## src/rtl/seg7_pkg.sv

```systemverilog
// Shared definitions for the seg7 number feeder: FSM states, glyph table and constants.
// Latency: n/a (types and constants only).
// Backpressure: n/a.
// Contents: state_t enum, SEG_BLANK / SEG_DASH / DEC_MAX constants, GLYPH_TBL (16 entries).
package seg7_pkg;

    typedef enum logic [2:0] {
        IDLE = 3'd0,
        CONV = 3'd1,
        ENC  = 3'd2,
        WR0  = 3'd3,
        WR1  = 3'd4
    } state_t;

    localparam logic [7:0]  SEG_BLANK = 8'hFF;
    localparam logic [7:0]  SEG_DASH  = 8'hBF;
    localparam logic [31:0] DEC_MAX   = 32'd99_999_999;

    // Active-low {dp,g,f,e,d,c,b,a}; entry n is the glyph for nibble n (0 in the LSB byte).
    localparam logic [15:0][7:0] GLYPH_TBL = {
        8'h8E, 8'h86, 8'hA1, 8'hC6, 8'h83, 8'h88, 8'h90, 8'h80,
        8'hF8, 8'h82, 8'h92, 8'h99, 8'hB0, 8'hA4, 8'hF9, 8'hC0
    };

endpackage

```

## src/rtl/seg7_hex_enc.sv

```systemverilog
// Nibble to seven-segment glyph lookup.
// Latency: combinational.
// Backpressure: none.
// Ports: i_nib (4-bit digit value), o_seg (active-low segment byte).
module seg7_hex_enc
    import seg7_pkg::*;
(
    input  logic [3:0] i_nib,
    output logic [7:0] o_seg
);

    assign o_seg = GLYPH_TBL[i_nib];

endmodule

```

## src/rtl/seg7_num_feeder.sv

```systemverilog
// Converts a 32-bit number (hex or unsigned decimal) into 8 segment bytes and writes them to seg7 RAM.
// Latency: decimal word0/word1 commit at accept+29/+30; hex or overflow at accept+2/+3.
// Backpressure: in_ready only in IDLE; requests while busy are dropped, not queued.
// Ports: clk, rst (sync, active-high); in_valid/in_data/hex_mode/in_ready request side;
//        done pulse with word1; seg_D/seg_A/seg_be/seg_we drive the seg7 write port.
// Optional: define SEG7_LZB_EN to blank leading zeros in decimal mode (digit 0 always shown).
module seg7_num_feeder
    import seg7_pkg::*;
#(
    parameter int DEC_BITS = 27,
    parameter int DIGITS   = 8
) (
    input  logic        clk,
    input  logic        rst,
    input  logic        in_valid,
    input  logic [31:0] in_data,
    input  logic        hex_mode,
    output logic        in_ready,
    output logic        done,
    output logic [31:0] seg_D,
    output logic        seg_A,
    output logic [3:0]  seg_be,
    output logic        seg_we
);

    localparam int                CNT_W    = $clog2(DEC_BITS);
    localparam logic [CNT_W-1:0]  CNT_LAST = CNT_W'(DEC_BITS - 1);

    state_t                  r_state, w_next;
    logic [4*DIGITS-1:0]     r_bcd;
    logic [DEC_BITS-1:0]     r_bin;
    logic [CNT_W-1:0]        r_cnt;
    logic                    r_hex;
    logic                    r_ovf;
    logic [8*DIGITS-1:0]     r_word;

    logic                    w_accept;
    logic [4*DIGITS-1:0]     w_adj;
    logic [DIGITS-1:0]       w_blank;
    logic [7:0]              w_glyph [DIGITS];
    logic [8*DIGITS-1:0]     w_seg;

    assign w_accept = in_valid && (r_state == IDLE);

    // Double-dabble correction: any BCD digit >= 5 gets +3 before the shift.
    // Per-digit glyph lookup with dash/blank overrides.
    for (genvar g = 0; g < DIGITS; g++) begin : g_digit
        assign w_adj[4*g +: 4] = (r_bcd[4*g +: 4] >= 4'd5) ? r_bcd[4*g +: 4] + 4'd3
                                                           : r_bcd[4*g +: 4];
        seg7_hex_enc u_enc (
            .i_nib (r_bcd[4*g +: 4]),
            .o_seg (w_glyph[g])
        );
        assign w_seg[8*g +: 8] = r_ovf      ? SEG_DASH  :
                                 w_blank[g] ? SEG_BLANK : w_glyph[g];
    end

`ifdef SEG7_LZB_EN
    // Walk down from the top digit; a digit is blank while every digit from it upward is zero.
    logic w_zrun;
    always_comb begin
        w_blank = '0;
        w_zrun  = 1'b1;
        for (int k = DIGITS - 1; k >= 1; k--) begin
            w_zrun     = w_zrun && (r_bcd[4*k +: 4] == 4'd0);
            w_blank[k] = w_zrun && !r_hex;
        end
    end
`else
    assign w_blank = '0;
`endif

    always_ff @(posedge clk) begin
        if (rst) r_state <= IDLE;
        else     r_state <= w_next;
    end

    always_comb begin
        w_next = r_state;
        case (r_state)
            IDLE: if (in_valid) w_next = (!hex_mode && in_data <= DEC_MAX) ? CONV : ENC;
            CONV: if (r_cnt == CNT_LAST) w_next = ENC;
            ENC:  w_next = WR0;
            WR0:  w_next = WR1;
            WR1:  w_next = IDLE;
            default: w_next = IDLE;
        endcase
    end

    always_ff @(posedge clk) begin
        if (rst) begin
            r_bcd  <= '0;
            r_bin  <= '0;
            r_cnt  <= '0;
            r_hex  <= 1'b0;
            r_ovf  <= 1'b0;
            r_word <= '0;
        end else begin
            if (w_accept) begin
                r_hex <= hex_mode;
                r_ovf <= !hex_mode && (in_data > DEC_MAX);
                r_cnt <= '0;
                r_bin <= in_data[DEC_BITS-1:0];
                // Hex reuses the BCD register as a plain nibble vector so ENC has one source.
                r_bcd <= hex_mode ? in_data : '0;
            end else if (r_state == CONV) begin
                r_bcd <= {w_adj[4*DIGITS-2:0], r_bin[DEC_BITS-1]};
                r_bin <= {r_bin[DEC_BITS-2:0], 1'b0};
                r_cnt <= r_cnt + 1'b1;
            end else if (r_state == ENC) begin
                r_word <= w_seg;
            end
        end
    end

    assign seg_be = 4'hF;

    always_comb begin
        in_ready = 1'b0;
        done     = 1'b0;
        seg_we   = 1'b0;
        seg_A    = 1'b0;
        seg_D    = '0;
        case (r_state)
            IDLE: in_ready = 1'b1;
            WR0: begin
                seg_we = 1'b1;
                seg_D  = r_word[31:0];
            end
            WR1: begin
                seg_we = 1'b1;
                seg_A  = 1'b1;
                seg_D  = r_word[63:32];
                done   = 1'b1;
            end
            default: ;
        endcase
    end

endmodule

```

## config.mk

```make
export PLATFORM = ihp-sg13g2
export DESIGN_NAME = seg7_num_feeder
export DESIGN_NICKNAME = d
export VERILOG_FILES = /design/src/rtl/seg7_pkg.sv /design/src/rtl/seg7_hex_enc.sv /design/src/rtl/seg7_num_feeder.sv
export SDC_FILE = /design/constraint.sdc
export NUM_CORES = 1
export LEC_CHECK = 0
export ABC_AREA = 1
export BUFFER_PORTS_ARGS = -buffer_cell sg13g2_buf_2
export CAP_MARGIN = 20
export CORE_UTILIZATION = 54
export CTS_CLUSTER_DIAMETER = 80
export CTS_CLUSTER_SIZE = 5
export DETAILED_ROUTE_END_ITERATION = 8
export PLACE_DENSITY = 0.83
export SLEW_MARGIN = 25
export SYNTH_ARGS = -nofsm -noshare
export SYNTH_HDL_FRONTEND = slang
export SYNTH_SLANG_ARGS = --single-unit
```

## constraint.sdc

```tcl
create_clock -name clk -period 1.2 [get_ports clk]
set_input_delay 0.12 -clock clk [delete_from_list [all_inputs] [get_ports clk]]
set_output_delay 0.12 -clock clk [all_outputs]
set_load 0.1 [all_outputs]
```

==> summary.txt <==
Pwr
  • Comb power frac: 0.407
  • Clock network power share: 0.213
  • Overall Power: 30.1 mW
  • Psw: 10.2 mW
  • Power Dens Cells: 1030 nW/um^2
  • Internal: 19.8 mW
  • Peak VDD IR: 33.0 mV
  • Sequential Power Share: 0.381
  • Static leakage: between 500 and 600 nW
  • Switching Fraction: 0.341

Floorplanning
  • Die Wd: 217 um
  • Die Area: ~47000 sq um
  • Row Count: 47
  • Core Area: between 30000 and 40000 sq um
  • # IOs: 76
  • Die H: 217 um
  • Initial Utilization: 0.553
  • Tap Count: 0

CTS
  • Clock transition at path regs: approximately 0.04 ns
  • Root buffer cell: buf_8
  • CTS buffer count: 49
  • Skew-Pair Late Insertion Delay: 0.39 ns
  • CTS tree: built
  • Max H-tree Level: 5
  • CTS max path bufs: 3
  • Clk sinks: 181

STA
  • Worst hold margin: 0.0132 ns
  • Final Hold Vio Count: 0
  • Final Skew: 0.0127 ns
  • Slew @ Worst Pin: 0.329 ns
  • Max-fanout violation count: 1
  • # setup viols final: approximately 220
  • Final Critical Period: approximately 2 ns
  • Pins Over Slew Limit: 0
  • Setup TNS: -69.93 ns
  • Slew margin rel.: 0.869
  • Fmax achieved: 0.508 GHz
  • Final Cycle Share: 1.64
  • RSZ-0062 raised after global routing: true
  • Setup ws final: -0.769 ns

Cells and area
  • Final Util: 0.904
  • Nets: 1956
  • Non-filler cells, final: 1930
  • Share of cells above drive strength 1: 0.334
  • Filler Cells Inserted: 633
  • Antenna diode count: 0
  • Layout area overhead: 63.4%

Setup path
  • Cells along the critical path: nor2_2 -> nand3_1 -> buf_2 -> buf_8 -> buf_4 -> nor2b_2 -> nand2_1 -> nand2_1 -> nor2_2 -> nor2b_2 -> buf_1 -> buf_1 -> buf_1 -> buf_1 -> buf_1 -> buf_1 -> buf_1 -> buf_1 -> buf_1
  • CP peak stage delay: roughly 0.21 ns
  • Cell mode on critical path: buf_1
  • Arr. time, crit path: 2.24 ns
  • CP Class: reg2reg
  • Slowest CP cell: dfrbpq_2
  • Worst Setup Start Kind: flip-flop
  • Cell family with most CP delay: buffers and inverters
  • Worst EP required: 1.47 ns
  • Critical Path Fanout Max: 8
  • Setup crit end kind: flip-flop
  • WP buf/inv: 12

Placed design
  • HPWL Detailed: 30100 um
  • Port buffer count: 71
  • Placed cell count: 1714
  • GP Congestion: ~0.53

Global route
  • Largest net degree at the start of global routing: 17
  • Initial antenna violation count: 0
  • First-pass GRT wire length: 91000 um
  • Gr ovfl total: 0
  • Vias in the first global route: 11900
  • Global-route usage over all layers: 0.170

Detailed routing
  • DR vias/cell: 7.21
  • TritonRoute pass-1 iters: 6
  • Final ANT Viol Nets: 0
  • Residual DRC: 0
  • Routed length per instance: 39.9 um
  • Vias: 13900
  • DR iter-0 viols: 1984
  • WL final: around 77000 um

Status
  • Status: complete, but fails checks
  • Failing checks: max-fanout violations, negative setup slack

Yosys
  • Synthesized flop and latch total: 181
  • Yosys top cell area share: 0.498
  • Most numerous cell in the Yosys netlist: nand2_1
  • Area leader, netlist: dfrbpq_1
  • Mapped Cells: 1231
  • Cell Area, Synth: 17800 sq um
  • Syn Area/Cell: ~14 sq um
  • Yosys warning total: 1
  • Synth area leaders: dfrbpq_1 50%, nand2_1 9.3%, o21ai_1 6.7%
  • Synth top cells by count: 228 x nand2_1, 181 x dfrbpq_1, 136 x nor2_1
  • Most used DFF post-synth: dfrbpq_1
  • Sequential element share of the synthesized area: 0.498
  • Cell variety after synth: 30

Flow run
  • MaxCap Viol Count: 0

Worst hold path
  • Worst hold path class: in2reg
-- path summary, 6_finish.rpt --
| check | from | to | slack [ns] | depth (start not counted) |
|---|---|---|---|---|
| worst max register to register | r_state[2] | r_bcd[12] | -0.77 | 19 |
| worst min-delay path | in_data[15] | r_bin[15] | 0.01 | 3 |
| worst max-delay path | r_state[2] | r_bcd[12] | -0.77 | 19 |
| worst min register to register | r_bin[20] | r_bin[20] | 0.32 | 2 |
-- placed cells by master, fill, tap and decap left out, types with 12 or more instances in the layout --
| cell | Yosys | final |
|---|---|---|
| a21oi_1 | 74 | 28 |
| a21oi_2 | 20 | 66 |
| a221oi_1 | 17 | 17 |
| a22oi_1 | 18 | 18 |
| buf_1 | 53 | 249 |
| buf_16 | 0 | 87 |
| buf_2 | 5 | 125 |
| buf_4 | 8 | 12 |
| buf_8 | 8 | 104 |
| dfrbpq_1 | 181 | 178 |
| inv_1 | 96 | 89 |
| inv_2 | 19 | 22 |
| inv_4 | 6 | 16 |
| nand2_1 | 228 | 143 |
| nand2_2 | 21 | 106 |
| nand3_1 | 90 | 90 |
| nor2_1 | 136 | 93 |
| nor2_2 | 8 | 51 |
| nor2b_2 | 3 | 15 |
| nor3_1 | 55 | 32 |
| nor3_2 | 0 | 23 |
| o21ai_1 | 131 | 131 |
| tiehi | 1 | 185 |
-- per-stage QoR --
stage / setup WS (ns) / instance area, sq um
2_1_floorplan: -0.205 / 19600
3_3_place_gp: -0.232 / 23400
3_5_place_dp: -0.404 / 23400
4_1_cts: -0.362 / 27300
5_1_grt: -0.820 / 29100
6_report: -0.769 / 29100
-- layer usage --
| layer | routed length, um | up-vias | share of wire | track usage |
|---|---|---|---|---|
| Metal1 | - | 5407 | - | - |
| Metal4 | 18600 | 101 | 0.24 | 0.0529 |
| Metal5 | 352 | - | 0.0046 | 0 |
| Metal3 | 26900 | 1951 | 0.35 | 0.210 |
| Metal2 | 31200 | 6458 | 0.40 | 0.452 |
-- power by group through the flow --
stage	registers (mW)	logic [mW]	clock network, mW
2_1_floorplan	11.0	4.53	0
3_3_place_gp	11.2	6.51	0
3_5_place_dp	11.2	6.80	0
4_1_cts	11.2	8.85	6.00
5_1_grt	11.5	12.6	6.57
6_report	11.5	12.2	6.40
-- logic make-up after synthesis --
group,after synthesis,share of synthesized area
compound gates,261,0.146
xor+xnor,5,0.00408
buf+inv,195,0.0821
flops,181,0.498
other cells,1,0.000408
simple gates,588,0.269
-- what timing repair did --
action	in CTS	in global routing
setup endpoints to repair	203	217
pin swaps	83	108
hold endpoints to repair	1	0
gates resized for setup	219	205
hold buffers	1	0
cloned	0	0
setup buffers	100	92
-- layout make-up --
class                           count  area (sq um)  share of cell area
Multi-Input combinational cell    854          8420               0.289
Sequential cell                   181          8870               0.305
Timing Repair Buffer              528          8020               0.276
Clock buffer                       50          1510              0.0520
Clock inverter                     11          59.9             0.00206
Inverter                          121           849              0.0292
Tie cell                          185          1340              0.0462
-- flip-flops by register name, indices dropped and copies added (netlist names) --
name                 flops
r_state                  3
g_digit.u_enc.o_seg     56
r_cnt                    5
r_word                  57
r_bcd                   32
r_ovf                    1
r_bin                   27
-- worst reg2reg max path, stage by stage (launching register included) --
cell and delay, ns:
dfrbpq_2 0.21, nor2_2 0.08, nand3_1 0.13, buf_2 0.14, buf_8 0.09, buf_4 0.10
nor2b_2 0.07, nand2_1 0.08, nand2_1 0.07, nor2_2 0.06, nor2b_2 0.08, buf_1 0.09
buf_1 0.08, buf_1 0.09, buf_1 0.07, buf_1 0.08, buf_1 0.08, buf_1 0.07
buf_1 0.07, buf_1 0.08
(Power assumes the default switching activity.)
